`src/rtl/mc_cu_hs_if.sv`:
```
// Handshake/control bundle between the multi-cycle control unit and its datapath.
// master: control unit side (consumes decode/flags/ready, drives strobes/requests/status).
// slave : datapath/memory side (the mirror image).
// Signals:
//   IS_R..IS_JAL   decoded instruction class (IS_BEQ = any branch opcode)
//   funct3         branch type
//   ALU_OP         decoded ALU op for R/IMM
//   ZF,SF,OF,CF    registered ALU flags
//   imem_ready     instruction word valid this cycle
//   dmem_ready     data access complete this cycle
//   imem_req       fetch request
//   dmem_req       data access request
//   PC_Write,PC0_Write,IR_Write,Reg_Write,Mem_Write  datapath strobes
//   rs2_imm_s      ALU B select (1: imm32)
//   w_data_s       register write-back select
//   PC_s           next-PC select
//   ALU_OP_o       ALU op to datapath
//   trap,bus_err   sticky status
//   instret        retired instruction count
interface mc_cu_hs_if #(
    parameter int unsigned OPW   = 4,
    parameter int unsigned CNT_W = 32
);
    logic             IS_R, IS_IMM, IS_LUI, IS_LW, IS_SW, IS_BEQ, IS_JALR, IS_JAL;
    logic [2:0]       funct3;
    logic [OPW-1:0]   ALU_OP;
    logic             ZF, SF, OF, CF;
    logic             imem_ready, dmem_ready;
    logic             imem_req, dmem_req;
    logic             PC_Write, PC0_Write, IR_Write, Reg_Write, Mem_Write;
    logic             rs2_imm_s;
    logic [1:0]       w_data_s, PC_s;
    logic [OPW-1:0]   ALU_OP_o;
    logic             trap, bus_err;
    logic [CNT_W-1:0] instret;

    modport master (
        input  IS_R, IS_IMM, IS_LUI, IS_LW, IS_SW, IS_BEQ, IS_JALR, IS_JAL,
        input  funct3, ALU_OP, ZF, SF, OF, CF, imem_ready, dmem_ready,
        output imem_req, dmem_req, PC_Write, PC0_Write, IR_Write, Reg_Write, Mem_Write,
        output rs2_imm_s, w_data_s, PC_s, ALU_OP_o, trap, bus_err, instret
    );

    modport slave (
        output IS_R, IS_IMM, IS_LUI, IS_LW, IS_SW, IS_BEQ, IS_JALR, IS_JAL,
        output funct3, ALU_OP, ZF, SF, OF, CF, imem_ready, dmem_ready,
        input  imem_req, dmem_req, PC_Write, PC0_Write, IR_Write, Reg_Write, Mem_Write,
        input  rs2_imm_s, w_data_s, PC_s, ALU_OP_o, trap, bus_err, instret
    );
endinterface

```
`src/rtl/mc_cu_hs.sv`:
```
// Multi-cycle control unit for the RV32 multi-cycle core with ready-based memory handshakes,
// full branch set, wait-state timeout (sticky trap) and a retired-instruction counter.
// Ports:
//   clk  core clock, all state on the rising edge
//   rst  synchronous active-high reset; all outputs forced to 0 while asserted
//   bus  mc_cu_hs_if.master: decode/flags/ready in, strobes/requests/status out
module mc_cu_hs #(
    parameter int unsigned    OPW     = 4,
    parameter logic [OPW-1:0] ALU_ADD = OPW'(0),
    parameter logic [OPW-1:0] ALU_SUB = OPW'(8),
    parameter bit             BR_EXT  = 1'b1,
    parameter int unsigned    TO_W    = 8,
    parameter int unsigned    TIMEOUT = 200,
    parameter int unsigned    CNT_W   = 32
) (
    input  logic         clk,
    input  logic         rst,
    mc_cu_hs_if.master   bus
);

    typedef enum logic [2:0] {StIf, StId, StEx, StMem, StBr, StWb, StTrap} state_e;

    state_e           state_q, state_d;
    logic [TO_W-1:0]  wait_q, wait_d;
    logic [CNT_W-1:0] instret_q;
    logic             trap_q, bus_err_q;

    logic is_mem, any_class, br_illegal, taken, waiting, timeout, retire;

    logic           imem_req, dmem_req, pc_write, pc0_write, ir_write, reg_write, mem_write;
    logic           rs2_imm_s;
    logic [1:0]     w_data_s, pc_s;
    logic [OPW-1:0] alu_op_drv;

    assign is_mem    = bus.IS_LW | bus.IS_SW;
    assign any_class = |{bus.IS_R, bus.IS_IMM, bus.IS_LUI, bus.IS_LW, bus.IS_SW, bus.IS_BEQ,
                         bus.IS_JALR, bus.IS_JAL};
    // 010/011 are never branches; without extended branches only BEQ is legal
    assign br_illegal = (bus.funct3[2:1] == 2'b01) || (!BR_EXT && (bus.funct3 != 3'b000));

    always_comb begin
        case (bus.funct3)
            3'b000:  taken = bus.ZF;
            3'b001:  taken = !bus.ZF;
            3'b100:  taken = bus.SF ^ bus.OF;
            3'b101:  taken = !(bus.SF ^ bus.OF);
            3'b110:  taken = bus.CF;
            3'b111:  taken = !bus.CF;
            default: taken = 1'b0;
        endcase
    end

    assign waiting = ((state_q == StIf) && !bus.imem_ready) ||
                     ((state_q == StMem) && !bus.dmem_ready);
    // ready on the limit cycle suppresses the timeout since waiting is then 0
    assign timeout = (TIMEOUT != 0) && waiting && (wait_q == TO_W'(TIMEOUT - 1));
    assign wait_d  = waiting ? wait_q + TO_W'(1) : '0;

    assign retire = (state_q == StWb) || (state_q == StBr) ||
                    ((state_q == StMem) && bus.dmem_ready && bus.IS_SW);

    // State register
    always_ff @(posedge clk) begin
        if (rst) begin
            state_q   <= StIf;
            wait_q    <= '0;
            instret_q <= '0;
            trap_q    <= 1'b0;
            bus_err_q <= 1'b0;
        end else begin
            state_q <= state_d;
            wait_q  <= wait_d;
            if (retire)           instret_q <= instret_q + CNT_W'(1);
            if (state_d == StTrap) trap_q   <= 1'b1;
            if (timeout)          bus_err_q <= 1'b1;
        end
    end

    // Next-state logic
    always_comb begin
        state_d = state_q;
        case (state_q)
            StIf: begin
                if (timeout)             state_d = StTrap;
                else if (bus.imem_ready) state_d = StId;
            end
            StId: begin
                if (!any_class || (bus.IS_BEQ && br_illegal)) state_d = StTrap;
                else if (bus.IS_LUI || bus.IS_JAL)            state_d = StWb;
                else                                          state_d = StEx;
            end
            StEx: begin
                if (is_mem)          state_d = StMem;
                else if (bus.IS_BEQ) state_d = StBr;
                else                 state_d = StWb;
            end
            StMem: begin
                if (timeout)             state_d = StTrap;
                else if (bus.dmem_ready) state_d = bus.IS_SW ? StIf : StWb;
            end
            StBr, StWb: state_d = StIf;
            StTrap:     state_d = StTrap;
            default:    state_d = StIf;
        endcase
    end

    // Output decode
    always_comb begin
        imem_req   = 1'b0;
        dmem_req   = 1'b0;
        pc_write   = 1'b0;
        pc0_write  = 1'b0;
        ir_write   = 1'b0;
        reg_write  = 1'b0;
        mem_write  = 1'b0;
        rs2_imm_s  = 1'b0;
        w_data_s   = 2'b00;
        pc_s       = 2'b00;
        alu_op_drv = bus.ALU_OP;
        case (state_q)
            StIf: begin
                imem_req = 1'b1;
                if (bus.imem_ready) begin
                    ir_write  = 1'b1;
                    pc_write  = 1'b1;
                    pc0_write = 1'b1;
                end
            end
            StEx: begin
                rs2_imm_s = bus.IS_IMM | is_mem | bus.IS_JALR;
                if (is_mem || bus.IS_JALR) alu_op_drv = ALU_ADD;
                else if (bus.IS_BEQ)       alu_op_drv = ALU_SUB;
            end
            StMem: begin
                dmem_req  = 1'b1;
                mem_write = bus.IS_SW;
            end
            StBr: begin
                if (taken) begin
                    pc_s     = 2'b01;
                    pc_write = 1'b1;
                end
            end
            StWb: begin
                reg_write = 1'b1;
                if (bus.IS_LW)                    w_data_s = 2'b10;
                else if (bus.IS_LUI)              w_data_s = 2'b01;
                else if (bus.IS_JAL || bus.IS_JALR) w_data_s = 2'b11;
                if (bus.IS_JAL) begin
                    pc_s     = 2'b01;
                    pc_write = 1'b1;
                end else if (bus.IS_JALR) begin
                    pc_s     = 2'b10;
                    pc_write = 1'b1;
                end
            end
            default: ;
        endcase
        if (rst) begin
            imem_req   = 1'b0;
            dmem_req   = 1'b0;
            pc_write   = 1'b0;
            pc0_write  = 1'b0;
            ir_write   = 1'b0;
            reg_write  = 1'b0;
            mem_write  = 1'b0;
            rs2_imm_s  = 1'b0;
            w_data_s   = 2'b00;
            pc_s       = 2'b00;
            alu_op_drv = '0;
        end
    end

    assign bus.imem_req  = imem_req;
    assign bus.dmem_req  = dmem_req;
    assign bus.PC_Write  = pc_write;
    assign bus.PC0_Write = pc0_write;
    assign bus.IR_Write  = ir_write;
    assign bus.Reg_Write = reg_write;
    assign bus.Mem_Write = mem_write;
    assign bus.rs2_imm_s = rs2_imm_s;
    assign bus.w_data_s  = w_data_s;
    assign bus.PC_s      = pc_s;
    assign bus.ALU_OP_o  = alu_op_drv;
    assign bus.trap      = trap_q & !rst;
    assign bus.bus_err   = bus_err_q & !rst;
    assign bus.instret   = rst ? '0 : instret_q;

endmodule

```
`src/flat_wrapper.sv`:
```
// flat-port wrapper written by rule: the top's interface ports become plain ports
module mc_cu_hs_flat 
#(
    parameter int unsigned    OPW     = 4,
    parameter logic [OPW-1:0] ALU_ADD = OPW'(0),
    parameter logic [OPW-1:0] ALU_SUB = OPW'(8),
    parameter bit             BR_EXT  = 1'b1,
    parameter int unsigned    TO_W    = 8,
    parameter int unsigned    TIMEOUT = 200,
    parameter int unsigned    CNT_W   = 32
)
  (clk, rst, bus_IS_R, bus_IS_IMM, bus_IS_LUI, bus_IS_LW, bus_IS_SW, bus_IS_BEQ, bus_IS_JALR, bus_IS_JAL, bus_funct3, bus_ALU_OP, bus_ZF, bus_SF, bus_OF, bus_CF, bus_imem_ready, bus_dmem_ready, bus_imem_req, bus_dmem_req, bus_PC_Write, bus_PC0_Write, bus_IR_Write, bus_Reg_Write, bus_Mem_Write, bus_rs2_imm_s, bus_w_data_s, bus_PC_s, bus_ALU_OP_o, bus_trap, bus_bus_err, bus_instret);
  mc_cu_hs_if #(.OPW(OPW), .CNT_W(CNT_W)) bus_i ();
  input  logic clk;
  input  logic rst;
  input wire logic [$bits(bus_i.IS_R)-1:0] bus_IS_R;
  input wire logic [$bits(bus_i.IS_IMM)-1:0] bus_IS_IMM;
  input wire logic [$bits(bus_i.IS_LUI)-1:0] bus_IS_LUI;
  input wire logic [$bits(bus_i.IS_LW)-1:0] bus_IS_LW;
  input wire logic [$bits(bus_i.IS_SW)-1:0] bus_IS_SW;
  input wire logic [$bits(bus_i.IS_BEQ)-1:0] bus_IS_BEQ;
  input wire logic [$bits(bus_i.IS_JALR)-1:0] bus_IS_JALR;
  input wire logic [$bits(bus_i.IS_JAL)-1:0] bus_IS_JAL;
  input wire logic [$bits(bus_i.funct3)-1:0] bus_funct3;
  input wire logic [$bits(bus_i.ALU_OP)-1:0] bus_ALU_OP;
  input wire logic [$bits(bus_i.ZF)-1:0] bus_ZF;
  input wire logic [$bits(bus_i.SF)-1:0] bus_SF;
  input wire logic [$bits(bus_i.OF)-1:0] bus_OF;
  input wire logic [$bits(bus_i.CF)-1:0] bus_CF;
  input wire logic [$bits(bus_i.imem_ready)-1:0] bus_imem_ready;
  input wire logic [$bits(bus_i.dmem_ready)-1:0] bus_dmem_ready;
  output wire logic [$bits(bus_i.imem_req)-1:0] bus_imem_req;
  output wire logic [$bits(bus_i.dmem_req)-1:0] bus_dmem_req;
  output wire logic [$bits(bus_i.PC_Write)-1:0] bus_PC_Write;
  output wire logic [$bits(bus_i.PC0_Write)-1:0] bus_PC0_Write;
  output wire logic [$bits(bus_i.IR_Write)-1:0] bus_IR_Write;
  output wire logic [$bits(bus_i.Reg_Write)-1:0] bus_Reg_Write;
  output wire logic [$bits(bus_i.Mem_Write)-1:0] bus_Mem_Write;
  output wire logic [$bits(bus_i.rs2_imm_s)-1:0] bus_rs2_imm_s;
  output wire logic [$bits(bus_i.w_data_s)-1:0] bus_w_data_s;
  output wire logic [$bits(bus_i.PC_s)-1:0] bus_PC_s;
  output wire logic [$bits(bus_i.ALU_OP_o)-1:0] bus_ALU_OP_o;
  output wire logic [$bits(bus_i.trap)-1:0] bus_trap;
  output wire logic [$bits(bus_i.bus_err)-1:0] bus_bus_err;
  output wire logic [$bits(bus_i.instret)-1:0] bus_instret;
  assign bus_i.IS_R = bus_IS_R;
  assign bus_i.IS_IMM = bus_IS_IMM;
  assign bus_i.IS_LUI = bus_IS_LUI;
  assign bus_i.IS_LW = bus_IS_LW;
  assign bus_i.IS_SW = bus_IS_SW;
  assign bus_i.IS_BEQ = bus_IS_BEQ;
  assign bus_i.IS_JALR = bus_IS_JALR;
  assign bus_i.IS_JAL = bus_IS_JAL;
  assign bus_i.funct3 = bus_funct3;
  assign bus_i.ALU_OP = bus_ALU_OP;
  assign bus_i.ZF = bus_ZF;
  assign bus_i.SF = bus_SF;
  assign bus_i.OF = bus_OF;
  assign bus_i.CF = bus_CF;
  assign bus_i.imem_ready = bus_imem_ready;
  assign bus_i.dmem_ready = bus_dmem_ready;
  assign bus_imem_req = bus_i.imem_req;
  assign bus_dmem_req = bus_i.dmem_req;
  assign bus_PC_Write = bus_i.PC_Write;
  assign bus_PC0_Write = bus_i.PC0_Write;
  assign bus_IR_Write = bus_i.IR_Write;
  assign bus_Reg_Write = bus_i.Reg_Write;
  assign bus_Mem_Write = bus_i.Mem_Write;
  assign bus_rs2_imm_s = bus_i.rs2_imm_s;
  assign bus_w_data_s = bus_i.w_data_s;
  assign bus_PC_s = bus_i.PC_s;
  assign bus_ALU_OP_o = bus_i.ALU_OP_o;
  assign bus_trap = bus_i.trap;
  assign bus_bus_err = bus_i.bus_err;
  assign bus_instret = bus_i.instret;
  mc_cu_hs #(.OPW(OPW), .ALU_ADD(ALU_ADD), .ALU_SUB(ALU_SUB), .BR_EXT(BR_EXT), .TO_W(TO_W), .TIMEOUT(TIMEOUT), .CNT_W(CNT_W)) u_core (.clk(clk), .rst(rst), .bus(bus_i));
endmodule
```
`config.mk`:
```
export PLATFORM = ihp-sg13g2
export DESIGN_NAME = mc_cu_hs_flat
export DESIGN_NICKNAME = d
export VERILOG_FILES = /design/src/rtl/mc_cu_hs_if.sv /design/src/rtl/mc_cu_hs.sv /design/src/flat_wrapper.sv
export SDC_FILE = /design/constraint.sdc
export NUM_CORES = 1
export LEC_CHECK = 0
export BUFFER_PORTS_ARGS = -buffer_cell sg13g2_buf_4
export CORE_ASPECT_RATIO = 1.2
export CORE_MARGIN = 20
export CORE_UTILIZATION = 50
export CTS_BUF_LIST = sg13g2_buf_4 sg13g2_buf_8 sg13g2_buf_16
export CTS_CLUSTER_DIAMETER = 150
export DETAILED_ROUTE_END_ITERATION = 6
export PLACE_DENSITY = 0.78
export SYNTH_ARGS = -nofsm -noshare
export SYNTH_HDL_FRONTEND = slang
export SYNTH_SLANG_ARGS = --single-unit
```
`constraint.sdc`:
```
create_clock -name clk -period 1.2 [get_ports clk]
set_input_delay 0.24 -clock clk [delete_from_list [all_inputs] [get_ports clk]]
set_output_delay 0.24 -clock clk [all_outputs]
set_load 0.03 [all_outputs]
```
==> results of run 1 <==
flip-flops by register name (all words and copies together) (netlist names):
name	cells
u_core.state_q	3
u_core.trap_q	1
u_core.instret_q	32
u_core.wait_q	8
u_core.bus_err_q	1
cells in the mapped netlist:
master	number
nor2b_1	30
and3_1	3
tiehi	1
o21ai_1	18
xnor2_1	6
buf_8	1
mux2_1	9
nand2_2	1
inv_1	15
nand2_1	17
nor4_2	1
xor2_1	18
or2_1	2
a21o_1	1
nor2_1	54
buf_4	4
a21oi_1	17
nor3_1	13
nand3_1	14
nand4_1	12
or3_1	10
buf_1	13
a221oi_1	1
or3_2	2
a22oi_1	3
or4_1	1
and4_1	3
and2_1	12
nor4_1	7
dfrbpq_1	45
nand3b_1	3
nand2b_1	6
buf_2	3
cell families (layout without fill, tap and decap cells):
| family | after synthesis | in the layout | share of synthesized area |
|---|---|---|---|
| compound gates | 40 | 40 | 0.0736 |
| xor+xnor | 24 | 24 | 0.0679 |
| buf+inv | 36 | 207 | 0.0555 |
| flops | 45 | 45 | 0.430 |
| mux | 9 | 9 | 0.0318 |
| other cells | 1 | 45 | 0.00141 |
| simple gates | 191 | 191 | 0.340 |
timing repair:
action                     in CTS  in global routing
pin swaps                      18                 29
setup buffers                  19                 14
gates resized for setup        47                 35
setup endpoints to repair      32                 49
stage by stage:
| step | instances | instance area (sq um) | util | hold WS (ns) |
|---|---|---|---|---|
| 2_1_floorplan | 390 | 5510 | - | 0.269 |
| 3_3_place_gp | 516 | 6910 | 0.709 | 0.289 |
| 4_1_cts | 547 | 7470 | 0.766 | 0.274 |
| 3_5_place_dp | 516 | 6910 | 0.709 | 0.300 |
| 5_1_grt | 561 | 7800 | 0.800 | 0.277 |
| 6_report | 561 | 7800 | 0.800 | 0.289 |
final timing paths:
kind,slack [ns],start,to,cells after the start
worst max-delay path,-0.16,u_core.state_q[0],u_core.instret_q[29],8
worst min-delay path,0.29,rst,u_core.bus_err_q,3
worst max register to register,-0.16,u_core.state_q[0],u_core.instret_q[29],8
worst min register to register,0.31,u_core.bus_err_q,u_core.bus_err_q,2
placed cells by master (no fill, tap or decap), types with 3 or more instances in the layout:
| cell | instances |
|---|---|
| and3_1 | 3 |
| nor4_2 | 6 |
| buf_8 | 19 |
| nor2b_1 | 30 |
| dfrbpq_2 | 4 |
| nor2_1 | 49 |
| and2_1 | 11 |
| xor2_1 | 18 |
| nor3_1 | 3 |
| nand2_1 | 12 |
| mux2_1 | 8 |
| nand2b_1 | 5 |
| o21ai_1 | 18 |
| nor3_2 | 10 |
| nand3_1 | 14 |
| a21oi_1 | 8 |
| buf_1 | 81 |
| buf_2 | 13 |
| xnor2_1 | 6 |
| tiehi | 45 |
| nand3b_1 | 3 |
| inv_1 | 15 |
| nand2_2 | 6 |
| or3_1 | 10 |
| nor2_2 | 5 |
| a21oi_2 | 9 |
| nand4_1 | 12 |
| a22oi_1 | 3 |
| buf_4 | 75 |
| dfrbpq_1 | 41 |
power by group:
part	switching, uW	internal (uW)
Clock	324	283
Combinational	229	224
Sequential	6.01	2050
per-layer routing:
| layer | part of all wire | track usage | vias up | routed length, um |
|---|---|---|---|---|
| Metal5 | 0 | 0 | - | 0 |
| Metal4 | 0.032 | 0 | 0 | 392 |
| Metal2 | 0.59 | 0.230 | 1321 | 7100 |
| Metal1 | - | - | 1590 | - |
| Metal3 | 0.38 | 0.110 | 85 | 4630 |
critical path, cell delays in order, from the launching register on:
cell and delay [ns]:
dfrbpq_2 0.19, nand4_1 0.17, o21ai_1 0.16, buf_2 0.13, buf_1 0.07, nand3_1 0.09
buf_4 0.13, nor4_2 0.11, mux2_1 0.20
area by class of cell:
type	instances	area, sq um
inverter	15	102
sequential	45	2210
tie	45	327
clock inverter	3	16.3
fill	388	1950
timing repair buffer	180	2160
clock buffer	9	131
multi-input combinational	264	2860
==> impl_metrics.env, run 1 <==
export IMPL_run_status="finished, violations left"
export IMPL_violations="setup timing"
export IMPL_grt_overflow_total=0
export IMPL_fin_tns_setup_ns=-4.58
export IMPL_synthCells=346
export IMPL_leakagePower_uw=0.188
export IMPL_antenna_left=0
export IMPL_arrival_ns=1.47
export IMPL_ys_ff_latch=45
export IMPL_drv_fanout=0
export IMPL_ys_warn_count=1
export IMPL_die_h_um=151
export IMPL_post_dp_hpwl_um=8660
export IMPL_peakVddDrop_mv=4.01
export IMPL_fin_crit_ns=1.36
export IMPL_start_util=0.526
export IMPL_first_global_vias=2919
export IMPL_cts_tree="built"
export IMPL_numCtsBuffers=9
export IMPL_crit_required_ns=1.31
export IMPL_cap_violations=0
export IMPL_core_sq_mm=0.00975
export IMPL_nWellTaps=0
export IMPL_rsz0062_at_grt="yes"
export IMPL_port_buffers=72
export IMPL_drive_above_1_share=0.280
export IMPL_drtIter0Drc=150
export IMPL_drc=0
export IMPL_power_total_uw=3110
export IMPL_relSlewSlack=0.897
export IMPL_crit_type="reg -> reg"
export IMPL_start_kind="flip-flop"
export IMPL_syn_to_final_growth_pct=52.1
export IMPL_finClkSkew_ns=0.00608
export IMPL_vias=2996
export IMPL_hold_viol=0
export IMPL_antenna_cells=0
export IMPL_worst_pin_slew_ns=0.258
export IMPL_synth_area_top_cells="dfrbpq_1 43%, nor2_1 7.6%, nor2b_1 5.3%"
export IMPL_ys_seq_area_frac=0.430
export IMPL_clk_pin_slew_ns=0.05
export IMPL_num_rows=28
export IMPL_grt_pass1_wl_um=18300
export IMPL_hp_class="in -> reg"
export IMPL_synth_area_sq_mm=0.00513
export IMPL_finalCritPeriodShare=1.13
export IMPL_vias_per_cell=5.34
export IMPL_routabilityCongestion=0.552
export IMPL_dr_pass1_iters=4
export IMPL_preCtsSetupSlack_ns=-0.134
export IMPL_crit_path_max_fanout=7
export IMPL_finalSetupViolCount=48
export IMPL_power_density_mw_per_mm2=399
export IMPL_synth_distinct_cells=33
export IMPL_clk_path_buf_depth=2
export IMPL_synth_largest_area_cell="dfrbpq_1"
export IMPL_drv_slew=0
export IMPL_root_buffer="buf_4"
export IMPL_avgSynthCellArea_sq_um=14.8
export IMPL_die_area_sq_mm=0.0200
export IMPL_yosysTopAreaCellShare=0.430
export IMPL_io_pins=73
export IMPL_grt_max_degree=9
export IMPL_die_w_um=132
export IMPL_grt_antenna_before_repair=0
export IMPL_cts_sinks=45
export IMPL_postCtsHoldBufs=0
export IMPL_htreeDepth=3
export IMPL_clk_latency_ns=0.22
export IMPL_drt_total_wl_um=12100
export IMPL_fin_ws_ns=-0.160
export IMPL_maxClockFrequency_ghz=0.735
export IMPL_final_nets=583
export IMPL_end_kind="flip-flop"
export IMPL_wl_per_cell_um=21.6
export IMPL_track_usage=0.0806
(Power assumes the default switching activity.)
==> run 2: changes to the inputs <==
--- a/config.mk
+++ b/config.mk
@@ -5,14 +5,16 @@
 export SDC_FILE = /design/constraint.sdc
 export NUM_CORES = 1
 export LEC_CHECK = 0
+export ABC_AREA = 1
 export BUFFER_PORTS_ARGS = -buffer_cell sg13g2_buf_4
 export CORE_ASPECT_RATIO = 1.2
 export CORE_MARGIN = 20
-export CORE_UTILIZATION = 50
+export CORE_UTILIZATION = 49
 export CTS_BUF_LIST = sg13g2_buf_4 sg13g2_buf_8 sg13g2_buf_16
 export CTS_CLUSTER_DIAMETER = 150
 export DETAILED_ROUTE_END_ITERATION = 6
 export PLACE_DENSITY = 0.78
+export SLEW_MARGIN = 5
 export SYNTH_ARGS = -nofsm -noshare
 export SYNTH_HDL_FRONTEND = slang
 export SYNTH_SLANG_ARGS = --single-unit
==> impl_metrics.env, run 2 <==
export IMPL_die_w_um=129
export IMPL_relSlewSlack=0.918
export IMPL_routabilityCongestion=0.568
export IMPL_layout_cells_most_common="buf_1"
export IMPL_drtIter0Drc=194
export IMPL_final_area_sq_mm=0.00749
export IMPL_port_buffers=72
export IMPL_whs_endpoint="u_core.state_q[0]"
export IMPL_synth_common_cells="82 x nor2_1, 59 x inv_1, 52 x nor3_1"
export IMPL_r2r_start="u_core.state_q[2]"
export IMPL_track_usage=0.0835
export IMPL_worstSetupStartpoint="u_core.state_q[2]"
export IMPL_end_kind="flip-flop"
export IMPL_reg2reg_depth=14
export IMPL_crit_required_ns=1.31
export IMPL_final_nets=608
export IMPL_synth_area_sq_mm=0.00468
export IMPL_hold_viol=0
export IMPL_ys_seq_area_frac=0.471
export IMPL_finClkSkew_ns=0.00794
export IMPL_vias=2974
export IMPL_die_h_um=147
export IMPL_hp_class="in -> reg"
export IMPL_synth_compound_area_share=0.0504
export IMPL_place_area_sq_mm=0.00659
export IMPL_cts_sinks=45
export IMPL_clk_pin_slew_ns=0.05
export IMPL_grt_antenna_before_repair=0
export IMPL_synthMuxAreaShare=0
export IMPL_drc=0
export IMPL_finalCritPeriodShare=1.34
export IMPL_ys_warn_count=1
export IMPL_min_delay_start="rst"
export IMPL_fillers=360
export IMPL_post_dp_hpwl_um=8630
export IMPL_synth_most_common_cell="nor2_1"
export IMPL_core_sq_mm=0.00906
export IMPL_finalSetupViolCount=49
export IMPL_preCtsSetupSlack_ns=-0.404
export IMPL_critical_path_max_stage_delay_ns=0.21
export IMPL_final_cell_mix="89 x buf_1, 70 x buf_4, 65 x nor2_1"
export IMPL_worst_path_most_repeated_cell="nor3_2"
export IMPL_crit_path_max_fanout=4
export IMPL_syn_to_final_growth_pct=60.3
export IMPL_clk_latency_ns=0.23
export IMPL_leakagePower_uw=0.159
export IMPL_avgSynthCellArea_sq_um=13.1
export IMPL_r2r_setup_slack_ns=-0.41
export IMPL_metal3_length_um=4540
export IMPL_synth_comb_area_leader="simple AND/OR/NAND/NOR gates"
export IMPL_synth_area_top_cells="dfrbpq_1 47%, nor2_1 13%, nor3_1 10%"
export IMPL_crit_type="reg -> reg"
export IMPL_start_kind="flip-flop"
export IMPL_grt_pass1_wl_um=17800
export IMPL_crit_chain="inv_4 -> nand3_1 -> nor2_2 -> nor2b_2 -> nor3_2 -> nand4_1 -> buf_2 -> nor3_2 -> nand3_1 -> buf_1 -> nor3_2 -> nand2_2 -> nand2_2 -> nor2b_2"
export IMPL_crit_path_top_delay_cell="dfrbpq_2"
export IMPL_vias_per_cell=5.04
export IMPL_clk_path_buf_depth=2
export IMPL_fin_ws_ns=-0.406
export IMPL_nWellTaps=0
export IMPL_peakVddDrop_mv=3.19
export IMPL_largest_register_ffs=32
export IMPL_wl_metal2_um=6610
export IMPL_numCtsBuffers=9
export IMPL_regMostFlops="u_core.instret_q"
export IMPL_synth_distinct_cells=24
export IMPL_wl_per_cell_um=19.9
export IMPL_cts_tree="built"
export IMPL_synth_xor_area_frac=0.00621
export IMPL_drv_fanout=0
export IMPL_arrival_ns=1.72
export IMPL_grt_overflow_total=0
export IMPL_largestRegisters="u_core.instret_q (32), u_core.wait_q (8), u_core.state_q (3)"
export IMPL_yosysTopAreaCellShare=0.471
export IMPL_io_pins=73
export IMPL_htreeDepth=3
export IMPL_antenna_left=0
export IMPL_die_area_sq_mm=0.0190
export IMPL_cap_violations=0
export IMPL_power_density_mw_per_mm2=410
export IMPL_drt_total_wl_um=11700
export IMPL_root_buffer="buf_4"
export IMPL_rsz0062_at_grt="yes"
export IMPL_maxClockFrequency_ghz=0.622
export IMPL_fin_crit_ns=1.61
export IMPL_grt_max_degree=9
export IMPL_num_rows=27
export IMPL_dr_wl_metal4_um=576
export IMPL_run_status="finished, violations left"
export IMPL_yosys_area_share_simple=0.385
export IMPL_hold_depth=2
export IMPL_drv_slew=0
export IMPL_violations="setup timing"
export IMPL_drive_above_1_share=0.298
export IMPL_dr_pass1_iters=4
export IMPL_r2r_end="u_core.instret_q[31]"
export IMPL_synthCells=356
export IMPL_ys_ff_latch=45
export IMPL_antenna_cells=0
export IMPL_worst_pin_slew_ns=0.206
export IMPL_first_global_vias=2917
export IMPL_ys_flop_type="dfrbpq_1"
export IMPL_start_util=0.516
export IMPL_synth_largest_area_cell="dfrbpq_1"
==> run 2: cell count changes in the layout (fill, tap and decap cells not counted), sizes merged, moves of 9 or more <==
cell / delta
and2: -9
inv: +49
mux2: -9
nand2: +11
nor2: +30
nor2b: -11
nor3: +43
o21ai: -14
or3: -12
xor2: -18
==> run 2: metrics by stage <==
step | hold slack, ns | cells | power (uW) | setup TNS (ns) | utilization
floorplan | 0.246 | 400 | 2230 | -4.35 | -
global placement | 0.258 | 539 | 2370 | -5.25 | 0.728
detailed placement | 0.265 | 539 | 2370 | -6.12 | 0.728
CTS | 0.159 | 585 | 3050 | -7.69 | 0.801
global route | 0.155 | 590 | 3180 | -12.90 | 0.827
finish | 0.174 | 590 | 3070 | -8.75 | 0.827
==> run 2: metal layers <==
| metal | vias up | global-route usage | part of all wire |
|---|---|---|---|
| Metal1 | 1587 | - | - |
| Metal2 | 1301 | 0.223 | 0.56 |
| Metal3 | 86 | 0.119 | 0.39 |
| Metal4 | 0 | 0.00290 | 0.049 |
| Metal5 | - | 0 | 0 |
==> run 2: how the worst max path moves through the flow <==
| stage | end | slack (ns) |
|---|---|---|
| after floorplan | u_core.instret_q[31] | -0.40 |
| after global placement | u_core.instret_q[15] | -0.34 |
| after detailed placement | u_core.instret_q[31] | -0.40 |
| after CTS | u_core.instret_q[31] | -0.33 |
| after global routing | u_core.instret_q[31] | -0.52 |
| final | u_core.instret_q[31] | -0.41 |
==> run 2: kinds of logic (layout without fill, tap and decap cells) <==
kind of cell           after synthesis  count (layout)
AO/OA/AOI/OAI                       25              25
other                                1              45
AND/OR/NAND/NOR                    214             214
buffers and inverters               69             259
flip-flops                          45              45
XOR/XNOR                             2               2
==> run 2: area by class of cell <==
class	instances	area (sq um)	area share
multi-input cells	241	2340	0.312
flip-flops and latches	45	2210	0.295
repair buffers	183	2100	0.280
inverters	60	352	0.0470
tie cells	45	327	0.0436
clock buffers	9	131	0.0174
clock inverters	7	38.1	0.00508
==> run 2: worst max-delay path, delay by kind of cell (launching register included) <==
kind,cells,cell delay [ns]
buffers and inverters,3,0.25
and+or+nand+nor,11,1.04
DFF,1,0.21
==> run 2: where the power goes <==
part	internal, uW	total, uW	switching (uW)
Clock	294	638	345
Combinational	178	380	202
Sequential	2050	2050	7.46
Total	2520	3070	554
==> run 2: timing repair <==
action / in CTS / in global routing
pin swaps: 14 / 22
gates resized for setup: 48 / 42
endpoints found under the setup margin: 36 / 52
hold buffers: 0 / 0
setup buffers: 32 / 15
==> run 3: changes to the inputs <==
--- a/config.mk
+++ b/config.mk
@@ -6,14 +6,14 @@
 export NUM_CORES = 1
 export LEC_CHECK = 0
 export ABC_AREA = 1
-export BUFFER_PORTS_ARGS = -buffer_cell sg13g2_buf_4
 export CORE_ASPECT_RATIO = 1.2
 export CORE_MARGIN = 20
-export CORE_UTILIZATION = 49
+export CORE_UTILIZATION = 51
 export CTS_BUF_LIST = sg13g2_buf_4 sg13g2_buf_8 sg13g2_buf_16
 export CTS_CLUSTER_DIAMETER = 150
 export DETAILED_ROUTE_END_ITERATION = 6
-export PLACE_DENSITY = 0.78
+export DONT_BUFFER_PORTS = 1
+export PLACE_DENSITY = 0.71
 export SLEW_MARGIN = 5
 export SYNTH_ARGS = -nofsm -noshare
 export SYNTH_HDL_FRONTEND = slang
==> constraint.sdc (replaced) <==
create_clock -name clk -period 1.45 [get_ports clk]
set_input_delay 0.29 -clock clk [delete_from_list [all_inputs] [get_ports clk]]
set_output_delay 0.29 -clock clk [all_outputs]
set_load 0.03 [all_outputs]
==> impl_metrics.env, run 3 (same netlist as run 2, synthesis figures left out) <==
export IMPL_run_status="finished, violations left"
export IMPL_violations="setup timing"
export IMPL_crit_chain="buf_1 -> nand2_1 -> nor2b_2 -> nor3_2 -> buf_2 -> nand2_2 -> nor2_2 -> nand3_1 -> nor2_2 -> nand2_2 -> nor3_2 -> buf_2 -> nor2_2 -> nor2_1"
export IMPL_core_sq_mm=0.00887
export IMPL_cts_sinks=45
export IMPL_nWellTaps=0
export IMPL_hold_depth=1
export IMPL_antenna_left=0
export IMPL_fin_crit_ns=1.58
export IMPL_crit_path_top_delay_cell="dfrbpq_2"
export IMPL_regMostFlops="u_core.instret_q"
export IMPL_final_cell_mix="71 x nor2_1, 60 x inv_1, 54 x buf_1"
export IMPL_clk_latency_ns=0.23
export IMPL_die_w_um=127
export IMPL_critPathBufInv=3
export IMPL_vias=2503
export IMPL_crit_path_max_fanout=3
export IMPL_first_global_vias=2454
export IMPL_r2r_end="u_core.instret_q[15]"
export IMPL_die_area_sq_mm=0.0185
export IMPL_layout_cells_most_common="nor2_1"
export IMPL_drv_fanout=0
export IMPL_whs_endpoint="u_core.bus_err_q"
export IMPL_clk_pin_slew_ns=0.05
export IMPL_clk_path_buf_depth=2
export IMPL_syn_to_final_growth_pct=25.4
export IMPL_dr_pass1_iters=4
export IMPL_largestRegisters="u_core.instret_q (32), u_core.wait_q (8), u_core.state_q (3)"
export IMPL_cap_violations=0
export IMPL_post_dp_hpwl_um=7100
export IMPL_wl_per_cell_um=19.4
export IMPL_finalCritPeriodShare=1.09
export IMPL_finClkSkew_ns=0.00502
export IMPL_crit_required_ns=1.56
export IMPL_maxClockFrequency_ghz=0.632
export IMPL_drive_above_1_share=0.161
export IMPL_power_density_mw_per_mm2=409
export IMPL_numCtsBuffers=9
export IMPL_hold_viol=0
export IMPL_arrival_ns=1.70
export IMPL_num_rows=27
export IMPL_grt_max_degree=72
export IMPL_drv_slew=0
export IMPL_start_kind="flip-flop"
export IMPL_routabilityCongestion=0.572
export IMPL_cts_tree="built"
export IMPL_drtIter0Drc=101
export IMPL_critical_path_max_stage_delay_ns=0.20
export IMPL_fin_ws_ns=-0.132
export IMPL_start_util=0.527
export IMPL_rsz0062_at_grt="yes"
export IMPL_dr_wl_metal4_um=418
export IMPL_grt_overflow_total=0
export IMPL_critical_path_top_delay_family="simple AND/OR/NAND/NOR gates"
export IMPL_largest_register_ffs=32
export IMPL_final_area_sq_mm=0.00586
export IMPL_wl_metal2_um=5200
export IMPL_die_h_um=145
export IMPL_finalSetupViolCount=16
export IMPL_metal3_length_um=3760
export IMPL_vias_per_cell=5.17
export IMPL_drc=0
export IMPL_track_usage=0.0710
export IMPL_grt_antenna_before_repair=0
export IMPL_reg2reg_depth=14
export IMPL_root_buffer="buf_4"
export IMPL_drt_total_wl_um=9380
export IMPL_htreeDepth=3
export IMPL_postCtsHoldBufs=0
export IMPL_port_buffers=0
export IMPL_antenna_cells=0
export IMPL_r2r_setup_slack_ns=-0.13
export IMPL_final_nets=502
export IMPL_leakagePower_uw=0.207
export IMPL_final_util=0.661
export IMPL_worst_path_most_repeated_cell="nor2_2"
export IMPL_min_delay_start="rst"
export IMPL_worst_pin_slew_ns=0.334
export IMPL_r2r_start="u_core.state_q[2]"
export IMPL_end_kind="flip-flop"
export IMPL_grt_pass1_wl_um=14800
export IMPL_io_pins=73
export IMPL_crit_type="reg -> reg"
export IMPL_peakVddDrop_mv=7.37
export IMPL_relSlewSlack=0.867
export IMPL_hp_class="in -> reg"
export IMPL_fin_tns_setup_ns=-1.42
export IMPL_place_area_sq_mm=0.00535
run 3: cell types whose count changed in the layout (fill, tap and decap cells not counted), sizes merged:
| cell | previous run | this run |
|---|---|---|
| buf | 192 | 86 |
run 3: per-layer routing:
metal,up-vias,part of all wire,global-route usage
Metal4,0,0.045,0
Metal1,1368,-,-
Metal2,1067,0.55,0.191
Metal3,68,0.40,0.103
Metal5,-,0,0
run 3: worst max-delay path by stage:
stage,start,end,slack (ns),cells after the start
after floorplan,u_core.state_q[2],u_core.instret_q[31],-0.15,12
after global routing,u_core.state_q[2],u_core.instret_q[26],-0.29,13
after CTS,u_core.state_q[2],u_core.instret_q[26],-0.06,14
final,u_core.state_q[2],u_core.instret_q[15],-0.13,14
after detailed placement,bus_IS_SW,u_core.instret_q[16],-0.10,14
after global placement,bus_IS_SW,u_core.instret_q[16],-0.06,14
run 3: power breakdown:
| group | switching (uW) | total [uW] | internal, uW |
|---|---|---|---|
| logic | 110 | 170 | 59.4 |
| clock network | 284 | 527 | 243 |
| registers | 6.41 | 1700 | 1690 |
| total | 401 | 2400 | 2000 |
run 3: repair_timing:
action	in CTS	in global routing
setup buffers	25	7
setup endpoints to repair	21	47
pin swaps	7	15
resized for setup	20	32
run 3: metrics by stage:
step,setup WS (ns),power [uW],cells,hold slack [ns]
floorplan,-0.150,1850,400,0.246
global placement,-0.0622,1860,447,0.262
detailed placement,-0.102,1870,447,0.265
CTS,-0.0570,2400,488,0.117
global route,-0.287,2480,484,0.0926
finish,-0.132,2400,484,0.113
run 3: cell type report:
class	count	area (sq um)
Tie cell	45	327
Fill cell	484	3000
Clock inverter	7	38.1
Sequential cell	45	2210
Timing Repair Buffer	77	621
Multi-Input combinational cell	241	2190
Inverter	60	347
Clock buffer	9	131
